--- src/rtl/ipsxe_floating_point_log_arb_v1_0.sv ---
// ipsxe_floating_point_log_arb_v1_0: round-robin, credit-limited sharing of one fixed-latency log core
// among NUM_REQ stream requesters, with in-order tag matching and a FWFT result FIFO.
module ipsxe_floating_point_log_arb_v1_0 #(
  parameter int FLOAT_EXP_WIDTH  = 8,
  parameter int FLOAT_FRAC_WIDTH = 24,
  parameter int NUM_REQ          = 4,
  parameter int FIFO_DEPTH       = 32,
  localparam int W   = FLOAT_EXP_WIDTH + FLOAT_FRAC_WIDTH,
  localparam int IDW = $clog2(NUM_REQ)
) (
  input  logic                 i_clk,
  input  logic                 i_rst_n,
  input  logic                 i_aclken,
  input  logic [NUM_REQ*W-1:0] i_req_data,
  input  logic [NUM_REQ-1:0]   i_req_valid,
  output logic [NUM_REQ-1:0]   o_req_ready,
  output logic [W-1:0]         o_core_data,
  output logic                 o_core_valid,
  input  logic [W-1:0]         i_core_result,
  input  logic [2:0]           i_core_flags,
  input  logic                 i_core_valid,
  output logic [W-1:0]         o_res_data,
  output logic [IDW-1:0]       o_res_id,
  output logic [2:0]           o_res_flags,
  output logic                 o_res_valid,
  input  logic                 i_res_ready,
  input  logic                 i_drain_req,
  output logic                 o_drained,
  output logic                 o_err_orphan
);
  localparam int AW = $clog2(FIFO_DEPTH);
  localparam int RW = W + 3 + IDW;
  typedef enum logic {RUN, DRAIN} state_t;
  state_t         state_q;
  logic [IDW-1:0] rr_ptr_q, gnt_idx;
  logic [AW:0]    cnt_q, cnt_d, tw_q, tr_q, rw_q, rr_q;
  logic [IDW-1:0] tag_q [FIFO_DEPTH];
  logic [RW-1:0]  res_q [FIFO_DEPTH];
  logic [W-1:0]   core_data_q;
  logic           core_valid_q, drained_q, orphan_q;
  logic           gnt_any, credit_ok, hs, tag_empty, core_in, tpop, res_valid, rpop;
  int             idx;
  // Scan downwards so the nearest valid requester after rr_ptr_q is the last one written.
  always_comb begin
    gnt_any = 1'b0;
    gnt_idx = '0;
    idx = 0;
    for (int i = NUM_REQ; i >= 1; i--) begin
      idx = (int'(rr_ptr_q) + i) % NUM_REQ;
      if (i_req_valid[IDW'(idx)]) begin
        gnt_any = 1'b1;
        gnt_idx = IDW'(idx);
      end
    end
  end
  assign credit_ok   = cnt_q < (AW+1)'(FIFO_DEPTH);
  assign hs          = gnt_any & credit_ok & (state_q == RUN) & i_aclken & i_rst_n;
  assign o_req_ready = hs ? NUM_REQ'(1) << gnt_idx : '0;
  assign tag_empty   = tw_q == tr_q;
  assign core_in     = i_core_valid & i_aclken;
  assign tpop        = core_in & ~tag_empty;
  assign res_valid   = rw_q != rr_q;
  assign rpop        = res_valid & i_res_ready & i_aclken;
  assign cnt_d       = cnt_q + (AW+1)'(hs) - (AW+1)'(rpop);
  assign o_core_data  = core_data_q;
  assign o_core_valid = core_valid_q;
  assign o_res_valid  = res_valid;
  assign {o_res_data, o_res_flags, o_res_id} = res_valid ? res_q[rr_q[AW-1:0]] : '0;
  assign o_drained    = drained_q;
  assign o_err_orphan = orphan_q;
  always_ff @(posedge i_clk or negedge i_rst_n)
    if (!i_rst_n) begin
      state_q      <= RUN;
      rr_ptr_q     <= IDW'(NUM_REQ - 1);
      cnt_q        <= '0;
      tw_q         <= '0;
      tr_q         <= '0;
      rw_q         <= '0;
      rr_q         <= '0;
      core_data_q  <= '0;
      core_valid_q <= 1'b0;
      drained_q    <= 1'b0;
      orphan_q     <= 1'b0;
    end else if (i_aclken) begin
      state_q      <= i_drain_req ? DRAIN : RUN;
      drained_q    <= (state_q == DRAIN) & i_drain_req & (cnt_d == '0);
      cnt_q        <= cnt_d;
      core_valid_q <= hs;
      if (hs) begin
        rr_ptr_q    <= gnt_idx;
        tw_q        <= tw_q + 1'b1;
        core_data_q <= i_req_data[gnt_idx*W +: W];
      end
      if (tpop) begin
        tr_q <= tr_q + 1'b1;
        rw_q <= rw_q + 1'b1;
      end
      if (core_in & tag_empty) orphan_q <= 1'b1;
      if (rpop) rr_q <= rr_q + 1'b1;
    end
  always_ff @(posedge i_clk)
    if (i_aclken) begin
      if (hs) tag_q[tw_q[AW-1:0]] <= gnt_idx;
      if (tpop) res_q[rw_q[AW-1:0]] <= {i_core_result, i_core_flags, tag_q[tr_q[AW-1:0]]};
    end
endmodule

--- config.mk ---
export PLATFORM = asap7
export DESIGN_NAME = ipsxe_floating_point_log_arb_v1_0
export DESIGN_NICKNAME = d
export VERILOG_FILES = /design/src/rtl/ipsxe_floating_point_log_arb_v1_0.sv
export SDC_FILE = /design/constraint.sdc
export NUM_CORES = 2
export LEC_CHECK = 0
export BUFFER_PORTS_ARGS = -buffer_cell BUFx3_ASAP7_75t_R
export CORE_MARGIN = 1
export CORE_UTILIZATION = 58
export CORNER = BC
export CTS_BUF_LIST = BUFx2_ASAP7_75t_R
export CTS_CLUSTER_DIAMETER = 25
export DETAILED_ROUTE_END_ITERATION = 7
export HOLD_SLACK_MARGIN = 8.0
export PLACE_DENSITY = 0.77
export SYNTH_ARGS = -nofsm -noshare
export SYNTH_HDL_FRONTEND = slang
export SYNTH_SLANG_ARGS = --single-unit
--- constraint.sdc ---
# times in ps, capacitances in fF
create_clock -name i_clk -period 967 [get_ports i_clk]
set_input_delay 48.35 -clock i_clk [delete_from_list [all_inputs] [get_ports i_clk]]
set_output_delay 48.35 -clock i_clk [all_outputs]
set_load 1 [all_outputs]
### After elaboration in Yosys (flattened, before gate mapping)

Memory sizes are Yosys's and may differ from the RTL's.
Cells that the tools add are included.

* add/subtract/negate cells: 10
* $lt $le $gt $ge: 5
* equal/unequal tests: 2
* shifts and indexed selects: 2
* mux-type cells: 29
* bitwise logic cells: 13
* reductions and logical operators: 5

Operators with widths (count)
* $shiftx A128 B8 Y32: 1
* $mux W37: 1
* $add A6 B1 Y6 const B: 4
* $mux W1: 19
* $lt A2 B4 Y1 const B: 4
* $and A1 B1 Y1: 11
* $bmux W1 S2: 4
* $mux W2: 4
* $reduce_and A2 Y1: 4
* $add A6 B1 Y6: 1
* $eq A6 B6 Y1: 1
* $logic_not A6 Y1: 1
* $lt A6 B6 Y1 const B: 1
* $ne A6 B6 Y1: 1
* $sub A6 B1 Y6: 1
* $add A2 B1 Y2 const B: 2
* $add A2 B2 Y2 const B: 2
* $mux W4: 1
* $shl A1 B2 Y4 const A: 1
* $not A1 Y1: 2

* register bits: 68
* memory bits (writable): 1248
* input bits: 173
* output and inout port bits: 77
* logic and storage cells: 79
* memories: 2

Memory list
* res_q: words 32, width 37, rd ports 1, clocked after memory_dff 0, wr ports 1, RTL line 38 `logic [RW-1:0] res_q [FIFO_DEPTH];`
* tag_q: words 32, width 2, rd ports 1, clocked after memory_dff 0, wr ports 1, RTL line 37 `logic [IDW-1:0] tag_q [FIFO_DEPTH];`

### Longest topological paths before layout

* depth after elaboration: 16
* depth in mapped cells: 15
* gate-level depth less buffers: 13

### Least setup slack after synthesis

OpenSTA, ideal clock, no wires.

* kind: in2reg
* start point: input i_aclken
* end point: register drained_q (netlist: o_drained)
* arrival time: 321.2 ps
* required time: 952.1 ps
* slack: 630.8 ps
* stages: 14
* buffers on the path: 4
* path through: BUFx2 > AND4x1 > NAND2x1 > BUFx2 > BUFx2 > BUFx2 > NAND2x1 > FAx1 > XOR2x2 > XNOR2x2 > AND4x1 > NAND2x1 > NOR2x1 > AO32x1

* word-level cells in the longest chain between the ends: 6
* elaborated cells on any way between the ends: 7
* those cells by class: add/sub (2); bitwise (4); reduce/logical (1)

RTL lines
* start: declaration: RTL line 13 `input logic i_aclken,`
* $and A1 B1 Y1 (2 in series): RTL line 57 `assign hs = gnt_any & credit_ok & (state_q == RUN) & i_aclken & i_rst_n;`
* $add A6 B1 Y6: RTL line 64 `assign cnt_d = cnt_q + (AW+1)'(hs) - (AW+1)'(rpop);`
* $sub A6 B1 Y6: RTL line 64
* $logic_not A6 Y1: RTL line 86 `drained_q <= (state_q == DRAIN) & i_drain_req & (cnt_d == '0);`
* $and A1 B1 Y1: RTL line 86
* end signal: assignment: RTL line 86
* end: declaration: RTL line 40 `logic core_valid_q, drained_q, orphan_q;`

Several ways; a longest one is shown, not always the timed one.
A chain may end at the register's enable or synchronous reset.

### Worst setup path after layout

* start point: register rr_q[1]
* end point: output o_res_data[5]

* word-level cells in the longest chain between the ends: 2
* elaborated cells on any way between the ends: 3
* those cells by class: eq/ne (1); mux (1); memory (1)

RTL lines
* start: declaration: RTL line 36 `logic [AW:0] cnt_q, cnt_d, tw_q, tr_q, rw_q, rr_q;`
* start signal: assignment: RTL line 99 `if (rpop) rr_q <= rr_q + 1'b1;`
* $mem_v2 Z32 W37 or $ne A6 B6 Y1 (tied branches)
* $mux W37 *: RTL line 68 `assign {o_res_data, o_res_flags, o_res_id} = res_valid ? res_q[rr_q[AW-1:0]] : '0;`
* end: declaration: RTL line 22 `output logic [W-1:0] o_res_data,`

Every way passes the cells marked *; elsewhere a longest branch is shown, timed or not.

==> results list <==
* Outcome: finished, violations left
- The final reports fail on max-slew violations.
* Switching Power: 3.59 mW
- Static power due to leakage: 628 nW
- Crit share post-route: ~72%
- Clock tree from TritonCTS: built
- Count of unique library cells instantiated by Yosys: 40
* Clock share of power: between 10% and 20%
* Maximum clock path buffer count: 3
- The number of hold buffers added after CTS was around 420.
* Delay contributed by the slowest stage of the critical path: roughly 110 ps
* Maximum number of pins on one net before global-route repair: 160
* Number of endpoints failing setup at the final stage: 0
- Counting flops and latches in the post-synthesis netlist gives roughly 1,300.
- Count of cells resized by post-cts repair: 0
* Synthesized instance count: ~7,400
- Clock skew: 11.8 ps
- Die X: around 42 um
* Layout cell share with drive strength beyond 1: about 35%
* Switching part of the total: roughly 34%
- Before CTS, the worst setup slack after placement is between 400 and 500 ps.
* Worst-case vdd ir drop: approximately 0.0049 V
- Data arrival, critical path: 648 ps
* Initial Utilization: slightly below 60%
- Once routing completed, OpenROAD measured the worst setup slack at between 200 and 300 ps.
* Worst-path cell with the longest stage delay: DFFASRHQNx1
* Clock tree root buffer cell: BUFx2
- Reg power frac: between 40% and 50%
- All-Layer GR Usage: between 10% and 20%
- Insertion delay of the later-clocked pin in the worst-skew pair: approximately 120 ps
- Iteration count of the initial detailed-routing pass: 4
* Slew at the pin with the worst max-slew slack: between 300 and 400 ps
- Across the run, the number of max-cap violations was 0.
- For this run, the leading register cell type out of synthesis is DFFHQNx1.
- Syn avg cell area: ~0.13 um^2
* Required time at the endpoint of the critical path: approximately 920 ps
* Initial detailed-routing violation count: between 1,500 and 2,000
* Cell internal pwr: 6.81 mW
* Port Buf Inserts: between 200 and 250
- Maximum frequency from static timing analysis: 1.44 GHz
- After detailed routing, the number of vias per cell comes to roughly 8.0.
* Antenna diode instance count: 0
* Clock-pin slew reported for the worst setup and hold paths after clock tree synthesis: ~20 ps
- Post-CTS timing repair inserted 0 buffers for setup.
* Final-layout setup total negative slack: 0 ps
- In this run the worst path has a maximum fanout of 159.
- Gate power share: 47.7%
- Type of element capturing the critical path: output port
- The critical path is of the flip-flop to output port type.
- Measured along the y axis, the die boundary spans around 42 um.
- The detail route stage leaves a number of antenna-violating nets equal to 0.
* IO Pins: between 200 and 300
* Clock sink count: roughly 1,300
- Post-layout minimum cycle time: about 700 ps
- The wire-length estimate of the detail-placed layout is around 12 mm.
- Worst Setup Start Kind: flip-flop
- After global routing the overflow that remains totals 0.
- Remaining max-slew budget at the tightest pin: -20.0%
* Max-slew violation count: 86
- Level count of the clock H-tree: 4
* P per Cell Area: around 11,000 mW/mm^2
- Yosys warning total: 1
* Async set-or-reset flop fraction in the synthesized netlist: about 5.2%
* Wire length of the first global-routing pass: approximately 32 mm
- Area after DPL: around 900 um^2
- The die covers ~0.0018 mm^2.
- Finished Cell Area: ~970 um^2
- Setup repair after global routing left no endpoint under its margin.
- In the routed design, unresolved DRC markers number 0.
- Synth-to-layout area growth: 4.40%
- The final hold violation count came to 0.
* Netlist area before placement: about 930 um^2
- The total area inside the core boundary comes to 0.00160 mm^2.
- Fraction of the yosys area taken by sequential cells: 41.9%
- Post-layout nets: a little under 8,000
* Number of buffers added by the clock tree synthesis step: roughly 220
* Detailed-route via count: ~66,000
* DRT Wirelength: around 21 mm
- After floorplanning, the core was divided into 148 placement rows.
- Dividing the detail-routed wire length by the instance count gives 2.58 um.
- Path type of the worst min-delay path: input port to flip-flop
- Vias in the first global route: between 50,000 and 60,000
* Cell chain of the critical path: INVx3, BUFx6f, OA211x2, OR3x1, AND3x1, OR3x1, AND3x1, BUFx3
- Routability Congestion: between 0.5 and 0.6
-- power groups by stage --
stage / logic, mW / clock network, mW / registers (mW)
final: 4.96 / 1.19 / 4.25
after global routing: 5.13 / 1.27 / 4.29
after CTS: 4.88 / 1.19 / 4.25
after detailed placement: 4.76 / 0 / 4.33
after global placement: 4.73 / 0 / 4.33
after floorplan: 4.29 / 0 / 4.25
-- area by class of cell --
type	count	area, um^2
tie cells	68	2.97
well taps	371	10.8
multi-input cells	4824	455
fillers	8097	628
clock buffers	319	23.3
inverters	569	25.0
flip-flops and latches	1316	390
clock inverters	42	2.54
repair buffers	760	61.3
-- stage by stage --
step | instances | utilization [%] | hold slack (ps) | total power, mW
detailed placement | 7462 | 57.1 | 37.1 | 9.09
global route | 8269 | 60.7 | 8.16 | 10.7
finish | 8269 | 60.7 | 22.2 | 10.4
global placement | 7460 | 57.0 | 37.6 | 9.06
CTS | 8246 | 60.6 | 8.28 | 10.3
floorplan | 7469 | - | 22.6 | 8.53
-- registers in the layout (all words and copies together), names as in the netlist, 2 cells and up --
name,cells
tw_q,6
rr_q,6
tag_q,64
rw_q,6
tr_q,6
o_core_data,32
res_q,1184
rr_ptr_q,2
cnt_q,6
-- final timing paths --
| path | from | end | slack, ps | cells after the start |
|---|---|---|---|---|
| max in group asynchronous | i_rst_n | rr_ptr_q[1] | 840 | 6 |
| worst min register to register | res_q[9][11] | res_q[9][11] | 45 | 2 |
| min in group asynchronous | i_rst_n | o_core_data[28] | 28 | 6 |
| worst min-delay path | i_core_result[15] | res_q[3][20] | 22 | 5 |
| worst max register to register | rr_q[1] | o_drained | 455 | 13 |
| worst max-delay path | rr_q[1] | o_res_data[5] | 270 | 8 |
-- critical path: cells and delay by family (launching register included) --
kind | cells | cell delay (ps)
and+or+nand+nor | 4 | 75
DFF | 1 | 111
buffers and inverters | 3 | 150
AOI/OAI and AO/OA | 1 | 86
-- layout by cell type, fill, tap and decap left out, types with 63 or more instances in the layout --
cell	instances
DFFHQNx1	1248
NAND2x1	1116
BUFx2	764
AO21x1	755
OA21x2	668
NOR2x1	612
INVx1	567
OA211x2	532
OR3x1	386
BUFx3	300
AND2x2	240
AND3x1	240
AO21x2	90
DFFASRHQNx1	68
TIEHIx1	68
OAI21x1	63
-- cells by family (layout without fill, tap and decap cells) --
group | count (synthesis) | in the layout | synth area share, %
xor gates and xnor gates | 33 | 33 | 0.569
adders and majority gates | 1 | 1 | 0.0219
other | 1 | 68 | 0.00470
buffers and inverters | 1261 | 1690 | 9.15
DFF | 1316 | 1316 | 41.9
AOI/OAI and AO/OA | 2130 | 2130 | 23.2
and+or+nand+nor | 2660 | 2660 | 25.2
-- metal layers --
| metal | vias up | wire [um] | track usage (%) |
|---|---|---|---|
| M1 | 25113 | - | - |
| M2 | 36020 | 7650 | 33.3 |
| M3 | 4584 | 10300 | 28.8 |
| M4 | 509 | 2810 | 4.23 |
| M5 | 6 | 573 | 2.84 |
| M6 | 2 | 4 | 0 |
| M7 | - | 1 | 0 |
-- cells in the mapped netlist (all sizes together), types with 9 or more instances --
library cell,number,area [um^2]
OA211,532,62.1
OR4,11,1.14
AND4,15,1.56
NOR2,612,53.5
AND2,240,21.0
OR2,18,1.57
DFFASRHQN,68,25.8
XNOR2,24,3.85
BUF,692,60.2
OAI21,63,7.35
OA21,668,68.2
XOR2,9,1.44
OR3,401,35.1
AO21,845,75.2
AND3,240,21.0
NAND2,1117,97.8
DFFHQN,1248,364
INV,569,24.9
(Power assumes the default switching activity.)
